### src/rtl/clock_display_sched.sv
// Display scheduler: snapshots sec/min/hr, converts them through one shared bin2bcd
// over three cycles, commits all six digits at once and scans them onto six anodes.
module clock_display_sched #(
    parameter int unsigned SCAN_DIV   = 100000,
    parameter bit          LEAD_BLANK = 1'b1
) (
    input  logic       clk,
    input  logic       reset,
    input  logic [5:0] sec,
    input  logic [5:0] min,
    input  logic [5:0] hr,
    input  logic       upd,
    output logic [5:0] conv_bin,
    input  logic [2:0] conv_tens,
    input  logic [3:0] conv_ones,
    output logic       busy,
    output logic [5:0] an,
    output logic [3:0] digit,
    output logic       dp_n
);

    localparam int unsigned PW = (SCAN_DIV > 1) ? $clog2(SCAN_DIV) : 1;

    localparam logic [2:0] IDLE   = 3'd0;
    localparam logic [2:0] CONV_S = 3'd1;
    localparam logic [2:0] CONV_M = 3'd2;
    localparam logic [2:0] CONV_H = 3'd3;
    localparam logic [2:0] COMMIT = 3'd4;

    logic [2:0]      state;
    logic            pending;
    logic [5:0]      snap_sec, snap_min, snap_hr;
    logic [5:0][3:0] shadow;
    logic [5:0][3:0] disp;
    logic [PW-1:0]   presc;
    logic [2:0]      idx;
    logic            blank;

    assign busy = (state != IDLE);

    always_comb begin
        conv_bin = 6'd0;
        case (state)
            CONV_S:  conv_bin = snap_sec;
            CONV_M:  conv_bin = snap_min;
            CONV_H:  conv_bin = snap_hr;
            default: conv_bin = 6'd0;
        endcase
    end

    // Conversion pass; display registers change only in COMMIT so fields never mix.
    always_ff @(posedge clk) begin
        if (reset) begin
            state    <= IDLE;
            pending  <= 1'b0;
            snap_sec <= 6'd0;
            snap_min <= 6'd0;
            snap_hr  <= 6'd0;
            shadow   <= '0;
            disp     <= '0;
        end else begin
            if (busy && upd) begin
                pending <= 1'b1;
            end
            case (state)
                IDLE: begin
                    if (upd || pending) begin
                        state    <= CONV_S;
                        snap_sec <= sec;
                        snap_min <= min;
                        snap_hr  <= hr;
                        pending  <= 1'b0;
                    end
                end
                CONV_S: begin
                    shadow[0] <= conv_ones;
                    shadow[1] <= {1'b0, conv_tens};
                    state     <= CONV_M;
                end
                CONV_M: begin
                    shadow[2] <= conv_ones;
                    shadow[3] <= {1'b0, conv_tens};
                    state     <= CONV_H;
                end
                CONV_H: begin
                    shadow[4] <= conv_ones;
                    shadow[5] <= {1'b0, conv_tens};
                    state     <= COMMIT;
                end
                COMMIT: begin
                    disp  <= shadow;
                    state <= IDLE;
                end
                default: state <= IDLE;
            endcase
        end
    end

    // Free-running scan prescaler, independent of conversion activity.
    always_ff @(posedge clk) begin
        if (reset) begin
            presc <= '0;
            idx   <= 3'd0;
        end else if (presc == PW'(SCAN_DIV - 1)) begin
            presc <= '0;
            idx   <= (idx == 3'd5) ? 3'd0 : idx + 3'd1;
        end else begin
            presc <= presc + 1'b1;
        end
    end

    assign blank = LEAD_BLANK && (idx == 3'd5) && (disp[5] == 4'd0);

    always_ff @(posedge clk) begin
        if (reset) begin
            an    <= 6'b111110;
            digit <= 4'd0;
            dp_n  <= 1'b1;
        end else begin
            an    <= blank ? 6'b111111 : ~(6'b000001 << idx);
            digit <= disp[idx];
            dp_n  <= !((idx == 3'd2) || (idx == 3'd4));
        end
    end

endmodule
### config.mk
export PLATFORM = asap7
export DESIGN_NAME = clock_display_sched
export DESIGN_NICKNAME = d
export VERILOG_FILES = /design/src/rtl/clock_display_sched.sv
export SDC_FILE = /design/constraint.sdc
export NUM_CORES = 1
export LEC_CHECK = 0
export ABC_AREA = 1
export BUFFER_PORTS_ARGS = -buffer_cell BUFx2_ASAP7_75t_R
export CORE_ASPECT_RATIO = 1.75
export CORE_MARGIN = 2.5
export CORE_UTILIZATION = 40
export CORNER = BC
export CTS_CLUSTER_SIZE = 25
export DETAILED_ROUTE_END_ITERATION = 8
export GPL_TIMING_DRIVEN = 0
export PLACE_DENSITY = 0.71
export SYNTH_ARGS = -nofsm -noshare
export SYNTH_HDL_FRONTEND = slang
export SYNTH_SLANG_ARGS = --single-unit
### constraint.sdc
# times in ps, capacitances in fF
create_clock -name clk -period 495 [get_ports clk]
set_input_delay 24.75 -clock clk [delete_from_list [all_inputs] [get_ports clk]]
set_output_delay 24.75 -clock clk [all_outputs]
set_load 5 [all_outputs]
# == Yosys cells after proc, flatten, opt, wreduce, memory -nomap -nowiden ==
# Index checks and enable logic that the tools add are counted.
# totals
regBits,95
input_bits,28
# op_classes
addsub,2
order_cmp,1
n_eq_ne,9
shifts,1
muxes,10
n_bitwise,1
n_reduce_logical,11
# op_table
cell,n
$pmux W6 S3,1
$add A17 B1 Y17 const B,1
$eq A17 B17 Y1 const B,1
$bmux W4 S3,1
$pmux W3 S4,1
$eq A3 B2 Y1 const B,3
$eq A3 B3 Y1 const B,3
$mux W3,2
$not A6 Y6,1
$shl A1 B3 Y6 const A,1
$logic_not A4 Y1,1
$lt A3 B4 Y1 const B,1
$mux W1,4
$mux W4,1
$reduce_or A2 Y1,2
$add A3 B1 Y3 const B,1
$eq A3 B1 Y1 const B,1
$logic_not A3 Y1,1
$reduce_bool A3 Y1,1
$logic_and A1 B1 Y1,2
$logic_or A1 B1 Y1,2
$ne A2 B2 Y1 const B,1
$reduce_and A2 Y1,1
$logic_not A1 Y1,1

# == Logic depth before layout (Yosys ltp) ==
# Gate-level depths: netlist of run 1.
# depth
word_depth,5
ltp_mapped,7
mapped_depth_nobuf,7

# == Worst setup path before layout of run 1 ==
# Ideal clock, no wire load.
# synth_path
path_type,reg-to-output
from,register state[0]
to,output port conv_bin[4]
t_arrival_ps,157.0
required_time_ps,470.2
path_slack_ps,313.2
path_stages_with_launch,6
path_buffers,1
cell_sequence,DFFHQNx1 NOR2x1 NAND2x1 BUFx2 NOR2x1 AO221x1
# synth_between
elab_chain_cells,2
elab_cells_between_ends,4
cone_classes,3 x eq/ne; 1 x mux
# synth_lines
element,line,rtl
from (decl),30,logic [2:0] state;
from (signal assigned),54,state <= IDLE;
from (signal assigned),68,state <= CONV_S;
from (signal assigned),78,state <= CONV_M;
$eq A3 B2 Y1 / $eq A3 B1 Y1 (equally long branches),43,case (state)
$pmux W6 S3 (*),43,
to (decl),13,"output logic [5:0] conv_bin,"
# Mark *: on every way between the ends. The rest lies on a longest branch, timed or not.

# == Worst setup path in the final report of run 1 ==
# Same ends and word-level chain as after synthesis.

==> results of run 1 <==
[metrics by stage]
| step | std cells | area (sq um) |
|---|---|---|
| after detailed placement | 683 | 72.0 |
| after CTS | 724 | 76.3 |
| after floorplan | 517 | 65.2 |
| after global placement | 683 | 72.0 |
| final | 724 | 76.3 |
| after global routing | 724 | 76.3 |
[layout make-up]
cell class | instances | area (sq um) | share of cell area, %
clock buffers | 13 | 2.14 | 2.81
repair buffers | 69 | 5.03 | 6.60
flip-flops and latches | 95 | 27.7 | 36.3
clock inverters | 3 | 0.306 | 0.402
inverters | 102 | 4.51 | 5.91
well taps | 122 | 3.56 | 4.67
multi-input cells | 290 | 30.7 | 40.3
plain buffers | 30 | 2.30 | 3.02
[where the power goes]
part	internal (mW)	total, mW	switching [mW]
logic	0.0430	0.0963	0.0532
registers	0.317	0.328	0.0113
clock network	0.121	0.226	0.106
[final timing paths]
| path | from | endpoint | slack [ps] | cells past startpoint |
|---|---|---|---|---|
| max | state[0]$_SDFFE_PP0P_ | conv_bin[4] | 240 | 6 |
| min | conv_tens[2] | shadow[22]$_SDFFE_PP0P_ | 5 | 4 |
| max reg2reg | presc[0]$_SDFF_PP0_ | presc[15]$_SDFF_PP0_ | 296 | 7 |
| min reg2reg | snap_sec[3]$_SDFFE_PP0P_ | snap_sec[3]$_SDFFE_PP0P_ | 47 | 2 |
[cell usage after synthesis]
cell type | count | share of area, %
AND2x2_ASAP7_75t_R | 9 | 1.2
AND3x1_ASAP7_75t_R | 19 | 2.5
AND3x4_ASAP7_75t_R | 1 | 0.31
AO21x1_ASAP7_75t_R | 10 | 1.3
AO221x1_ASAP7_75t_R | 6 | 1.3
AO22x1_ASAP7_75t_R | 6 | 1.2
AOI21x1_ASAP7_75t_R | 29 | 5.2
AOI22x1_ASAP7_75t_R | 3 | 0.67
BUFx2_ASAP7_75t_R | 26 | 2.9
BUFx3_ASAP7_75t_R | 3 | 0.40
BUFx6f_ASAP7_75t_R | 1 | 0.22
DFFHQNx1_ASAP7_75t_R | 95 | 42
INVx1_ASAP7_75t_R | 100 | 6.7
INVx2_ASAP7_75t_R | 1 | 0.089
INVx3_ASAP7_75t_R | 1 | 0.11
NAND2x1_ASAP7_75t_R | 60 | 8.0
NAND2x2_ASAP7_75t_R | 1 | 0.22
NAND3x1_ASAP7_75t_R | 8 | 2.0
NAND3x2_ASAP7_75t_R | 1 | 0.45
NOR2x1_ASAP7_75t_R | 53 | 7.1
NOR2x2_ASAP7_75t_R | 1 | 0.22
NOR3x1_ASAP7_75t_R | 2 | 0.49
OA211x2_ASAP7_75t_R | 35 | 6.3
OA21x2_ASAP7_75t_R | 21 | 3.3
OAI21x1_ASAP7_75t_R | 11 | 2.0
OAI22x1_ASAP7_75t_R | 1 | 0.22
OR4x1_ASAP7_75t_R | 2 | 0.31
XNOR2x2_ASAP7_75t_R | 4 | 0.98
XOR2x2_ASAP7_75t_R | 7 | 1.7
[layer usage]
metal / global-route usage, % / share of wire (%)
M4: 2.50 / 9.0
M7: 0 / 0
M6: 0 / 0
M5: 1.25 / 2.2
M2: 7.74 / 33
M3: 11.0 / 56
[registers in the layout (all words and copies together), names as in the netlist]
signal	cells
state	3
presc	17
pending	1
snap_hr	6
snap_min	6
snap_sec	6
digit	4
an	6
dp_n	1
idx	3
disp	21
shadow	21
[cell families after synthesis]
| family | share of synthesized area [%] |
|---|---|
| compound gates | 21.5 |
| xor+xnor | 2.71 |
| buf+inv | 10.4 |
| flops | 42.5 |
| simple gates | 22.9 |
[critical path: cells and delay by family (launching register included)]
| family | cells | cell delay, ps |
|---|---|---|
| buffers and inverters | 2 | 52 |
| DFF | 1 | 53 |
| and+or+nand+nor | 3 | 52 |
| AOI/OAI and AO/OA | 1 | 22 |
[layout by cell type (no fill, tap or decap), types with 2 or more instances in the layout]
cell and count:
NAND3x1_ASAP7_75t_R 8, AND2x2_ASAP7_75t_R 9, OAI21x1_ASAP7_75t_R 11, OA211x2_ASAP7_75t_R 35, AO21x1_ASAP7_75t_R 10, BUFx4_ASAP7_75t_R 9
BUFx2_ASAP7_75t_R 95, BUFx24_ASAP7_75t_R 2, AOI22x1_ASAP7_75t_R 3, AOI21x1_ASAP7_75t_R 29, DFFHQNx1_ASAP7_75t_R 95, OA21x2_ASAP7_75t_R 21
NAND2x1_ASAP7_75t_R 60, XNOR2x2_ASAP7_75t_R 4, INVx5_ASAP7_75t_R 3, INVx1_ASAP7_75t_R 100, XOR2x2_ASAP7_75t_R 7, OR4x1_ASAP7_75t_R 2
AO22x1_ASAP7_75t_R 6, AO221x1_ASAP7_75t_R 6, BUFx3_ASAP7_75t_R 3, NOR2x1_ASAP7_75t_R 53, NOR3x1_ASAP7_75t_R 2, AND3x1_ASAP7_75t_R 19
[timing repair]
item	4_1_cts	5_1_grt
setup buffers	0	0
hold buffers	25	0
setup endpoints to repair	0	0
hold endpoints to repair	25	0
==> out/results.txt, run 1 <==
The die covers 321 sq um. Setup repair after global routing left no endpoint under its margin. The tools report the worst path required time as 470 ps. For this design, the slowest cell found on the critical path is DFFHQNx1_ASAP7_75t_R. After detailed routing, the average wire length per cell comes to 1.67 microns.

After detailed routing, the number of remaining DRC violations is 0. Number of storage elements in the synthesis netlist: 95. Clock tree root buffer cell: BUFx4_ASAP7_75t_R. The die is 21.9 microns tall. In this run, the number of DRC markers left after iteration 0 of detailed routing was 92. The tools report the global router's overall resource usage as 4.69%. The final worst-path cycle share is 51.5%, and the number of diodes added for antenna fixing is 0. The number of nets in the layout was 625; the relative area change from synthesis to final layout was 16.9%.

The tools report the number of top-level pins as 46. The clock passes through at most 2 buffers. Port buffering added 44 buffers. The count of pins over their slew limit was 0. The run finished with clean final reports. For the final hold violation count, the log shows 0. Measured against its own limit, the worst slew margin works out to 82.6%. The count of nets left with antenna violations once routing finished came out at 0. At the end of routability-driven placement, the weighted congestion stood at 0.548.

For the worst setup path, the data arrival time is 230 ps. The worst setup path is launched from a flip-flop. The total congestion overflow was 0. After technology mapping, the gate count stands at 517. The detailed router put a total of 398 microns of wire on M2. The number of levels in the clock H-tree came out at 3.

The tools report the kind of end point of the critical path as a primary output. In the routed layout, each cell is associated on average with a via count of 5.78. Counting every net in the synthesized netlist gives 545.

The critical path goes through NOR2x1 -> NAND2x1 -> BUFx2 -> NOR2x1 -> AO221x1 -> BUFx2. The worst setup path is of the reg -> out kind. The logs give 109 microns for the routed length on M4 and 0 for the number of max-cap violations. For the total half-perimeter wirelength after legalization and detailed placement, the log shows 979 microns. Gates resized during post-CTS repair numbered 0.

After synthesis, flip-flops and latches occupy 42.5% of the total area. The analysis attributes to cell leakage a power of 46.9 nW. The synthesized netlist occupies a cell area of 65.2 sq um. The tightest min-delay check is of the in -> reg type. The clock transition time at the flip-flop clock pins of the worst setup and hold paths was 22 ps; the number of distinct standard cells referenced by the synthesized netlist was 29. Summed over all layers, the routed wires come to 1210 microns. In the detailed route, the total length drawn on M3 is 672 microns. The ratio of total power to cell area came out at 8530 nW/um^2.

Setup violations remaining at the end of the flow were counted as 0. The design draws 651 uW. The tools report the via count of the first global-routing pass as 4202. Of the cells placed in the final design, the portion with a size suffix greater than 1 is 32.7%. For this configuration, the core starts out at a cell density of 41.2%. The average instance in the mapped netlist occupies 0.126 sq um. In this run, CTS created clock tree buffers numbering 9. IR analysis of the VDD net gives a maximum drop of 0.00297 V. For the worst-skew pair, the clock arrives at the later sink with an insertion delay of 49 ps.

For this run, the share of the core covered by cells in the final layout is 48.2%. TritonCTS built the clock tree. The achievable frequency was 3920 MHz; the width of the die was 14.7 microns. The core region is 158 sq um. After filler insertion, the fill cell instance count of the layout stands at 814.

The tightest hold path in the finished design has a slack of 4.68 ps. The largest fanout on the critical path was 10. For the first-pass GRT wire length, the log shows 1970 microns. For this design, the sink count on the clock tree is 95. The actual slew at the worst max-slew pin was 55.7 ps; the total negative setup slack was 0 ps. The number of rows in the core area is 61, and the via count of the routed design is 4182.

The largest net degree at the start of global routing came out at 17. The yosys synthesis warning count was 1. Prior to clock tree synthesis, the placed netlist has a worst setup slack of 294 ps. The first detailed-routing pass took 4 iterations. In this design, the stage delay of the slowest critical-path cell is 53 ps. Once routing completed, OpenROAD measured the worst setup slack at 240 ps. Between clock sinks in the finished design, the worst skew comes to 3.69 ps. The clock period minus worst slack is 255 ps.
(Power assumes the default switching activity.)
==> inputs of run 2 (changes only) <==
--- a/config.mk
+++ b/config.mk
@@ -14,7 +14,7 @@
 export CTS_CLUSTER_SIZE = 25
 export DETAILED_ROUTE_END_ITERATION = 8
 export GPL_TIMING_DRIVEN = 0
-export PLACE_DENSITY = 0.71
+export PLACE_DENSITY = 0.73
 export SYNTH_ARGS = -nofsm -noshare
 export SYNTH_HDL_FRONTEND = slang
 export SYNTH_SLANG_ARGS = --single-unit
==> constraint.sdc (replaced) <==
# times in ps, capacitances in fF
create_clock -name clk -period 210 [get_ports clk]
set_input_delay 10.5 -clock clk [delete_from_list [all_inputs] [get_ports clk]]
set_output_delay 10.5 -clock clk [all_outputs]
set_load 5 [all_outputs]
==> run 2 against run 1 <==
  * Highest routed layer unchanged
  * Critical path depth is the same
  * Worst setup slack worse by 240 ps
  * Sequential share of layout area is 1.1 points lower
  * Critical endpoint is now conv_bin[0]
  * Global-route usage grew 0.11 points
  * Hold slack got worse by 1.3 ps
  * Sequential cell count stayed put
  * Utilization up 1.5 points
==> out/results.txt, run 2 (synthesis results as in run 1) <==
The library cells used most frequently in the layout, excluding fill and tap cells, are BUFx2_ASAP7_75t_R, INVx1_ASAP7_75t_R, DFFHQNx1_ASAP7_75t_R, NAND2x1_ASAP7_75t_R, NOR2x1_ASAP7_75t_R. Setup repair after global routing could not meet its margin everywhere. The min-delay analysis places its worst path in the category in -> reg.

STA classifies the critical path startpoint as a flip-flop. The total half-perimeter wirelength after legalization and detailed placement was 975 microns (-0.42%); the clock transition time at the flip-flop clock pins of the worst setup and hold paths was 21 ps (-2 ps). The leakage power figure was 49.2 nW (+4.8%). The routed design could run at a clock period as short as 210 ps. The global router's overall resource usage is 4.80% (+0.11 points), and the filler cell count is 782 (-3.9%).

The largest fanout on the critical path came out at 6 (-4). The total CTS buffers is 9 (unchanged), and the ratio of total power to cell area is 18100 nW/um^2 (+110%). For the routability congestion estimate, the log shows 0.548 (+0.16%). The worst setup path is of the reg -> out kind.

The run gives 656 (+5.0%) as the number of nets in the layout. The worst supply voltage drop on vdd is 0.00558 V (+88%). The run gives 41.2% (unchanged) as the starting density of the core. From synthesis to final layout, the design area changed by 20.6%. The placed cell area is 72.0 sq um (unchanged), and the port buffer count is 44 (unchanged). The tools report the number of placed instances, taps included as 683 (unchanged).

The via count of the first global-routing pass is 4357 (+3.7%). For the number of top-level pins, the log shows 46 (unchanged). The deepest clock path buffer count was 2 (unchanged). The via count of the routed design was 4329 (+3.5%). Dividing the final minimum period by the clock period gives 99.9%. The tools report the largest net degree at the start of global routing as 15 (-2). The share of cells above drive strength 1 was 37.4% (+4.7 points). The area enclosed by the die boundary was 321 sq um (unchanged).

The tools report the worst path required time as 200 ps (-271 ps). The via count normalized by instance count was 5.75 (-0.47%); the arrival time at the worst endpoint was 199 ps (-31 ps). Width of the die: 14.7 microns (unchanged). The largest registers in the layout are disp x21, shadow x21, presc x17. For the total congestion overflow, the log shows 0 (unchanged). The number of sinks driven by the clock tree was 95 (unchanged). The worst clock skew on the final layout was 3.99 ps (+0.297 ps); the clock latency reported for the late side of the worst-skew pair was 49 ps (about the same). The routed length per instance came out at 1.66 microns (-0.51%). TritonCTS built the clock tree. The tools report the count of pins over their slew limit as 0 (unchanged). The run gives 0 (unchanged) as the number of max-cap violations. Number of DRC violations after detailed-routing iteration 0: 105 (+14%). The total core area came out at 158 sq um (unchanged).

The total length of routed wires was 1250 microns (+3.5%). The total DRC errors in the routed layout is 0 (unchanged). Count of final setup violators: 0 (unchanged). For the first-pass GRT wire length, the log shows 2010 microns (+1.8%). The run finished with clean final reports. The worst setup path is captured at a primary output.

The logs give 3 (-1) for the length of the first detailed-routing pass in iterations and 0 (unchanged) for the final hold violation count. The clock tree root buffer cell was BUFx4_ASAP7_75t_R. The number of standard cells in the layout, taps in and fillers out is 753 (+4.0%). The post-layout utilization of the core came out at 49.7% (+1.5 points).

The actual slew at the worst max-slew pin is 58.7 ps (+3.01 ps). The worst slew margin relative to its limit was 81.7% (-0.94 points); the tightest hold margin was 3.33 ps (-1.35 ps). Static timing analysis puts the maximum clock frequency at 4770 MHz.

The number of levels in the clock H-tree is 3 (unchanged). The total negative setup slack was 0 ps (unchanged). Y dimension of the die: 21.9 microns (unchanged).

The library cell used most frequently in the layout, excluding fill and tap cells, is BUFx2_ASAP7_75t_R. Summed area of non-filler cells in the final layout: 78.7 sq um (+3.2%). The number of diodes added for antenna fixing was 0 (unchanged). The number of rows in the core area is 61 (unchanged). The tools report the count of antenna-violating nets left after detailed routing as 0 (unchanged).
-- run 2: cell types whose count changed in the layout (fill, tap and decap cells not counted), moves of 2 or more --
cell	change
NOR2x2_ASAP7_75t_R	+2
BUFx6f_ASAP7_75t_R	+6
INVx5_ASAP7_75t_R	-2
DFFHQNx1_ASAP7_75t_R	-3
INVx2_ASAP7_75t_R	+2
BUFx2_ASAP7_75t_R	+16
INVx1_ASAP7_75t_R	-2
BUFx3_ASAP7_75t_R	+9
DFFHQNx2_ASAP7_75t_R	+3
AND3x4_ASAP7_75t_R	+2
NOR2x1_ASAP7_75t_R	-2
BUFx24_ASAP7_75t_R	-2
AND3x1_ASAP7_75t_R	-2
-- run 2: layout make-up --
class,count,area [sq um],area share (%)
buffer,30,2.67,3.39
clock buffer,12,1.39,1.76
clock inverter,2,0.175,0.222
inverter,102,4.53,5.76
multi-input combinational,290,31.1,39.5
sequential,95,27.7,35.3
tap,122,3.56,4.52
timing repair buffer,100,7.49,9.53
-- run 2: power breakdown --
group / internal, mW / total, mW / switching, mW
clock network: 0.164 / 0.389 / 0.225
logic: 0.123 / 0.255 / 0.132
registers: 0.748 / 0.776 / 0.0287
total: 1.03 / 1.42 / 0.386
-- run 2: what timing repair did --
| item | 4_1_cts | 5_1_grt |
|---|---|---|
| resized for setup | 25 | 6 |
| setup endpoints to repair | 6 | 6 |
| hold endpoints to repair | 38 | 0 |
| hold buffers | 52 | 0 |
| setup buffers | 1 | 3 |
| pin swaps | 2 | 2 |
-- run 2: per-stage QoR --
step	power [mW]	setup slack, ps
global placement	1.01	17.4
global route	1.46	-7.78
finish	1.42	0.151
detailed placement	1.02	15.9
floorplan	0.977	32.2
CTS	1.42	-1.99
-- run 2: layer usage --
layer,global-route usage [%],part of all wire (%),routed length (microns),vias up
M6,0,0,0,0
M1,-,-,-,1855
M2,8.18,33,408,2294
M7,0,0,0,-
M5,1.62,2.9,36,0
M3,11.1,56,704,152
M4,2.16,7.9,99,28
-- run 2: final timing paths --
check | start | end | slack [ps] | cells after the start
max | state[0]$_SDFFE_PP0P_ | conv_bin[0] | 0.2 | 6
min | conv_ones[3] | shadow[19]$_SDFFE_PP0P_ | 3 | 5
max reg2reg | presc[0]$_SDFF_PP0_ | presc[16]$_SDFF_PP0_ | 15 | 7
min reg2reg | snap_sec[2]$_SDFFE_PP0P_ | snap_sec[2]$_SDFFE_PP0P_ | 46 | 2
-- run 2: critical path, cell delays in order (launching register included) --
cell                  delay, ps
DFFHQNx2_ASAP7_75t_R         56
NOR2x2_ASAP7_75t_R           14
NAND2x2_ASAP7_75t_R          12
BUFx6f_ASAP7_75t_R           17
NOR2x1_ASAP7_75t_R            8
AO221x1_ASAP7_75t_R          23
BUFx3_ASAP7_75t_R            17
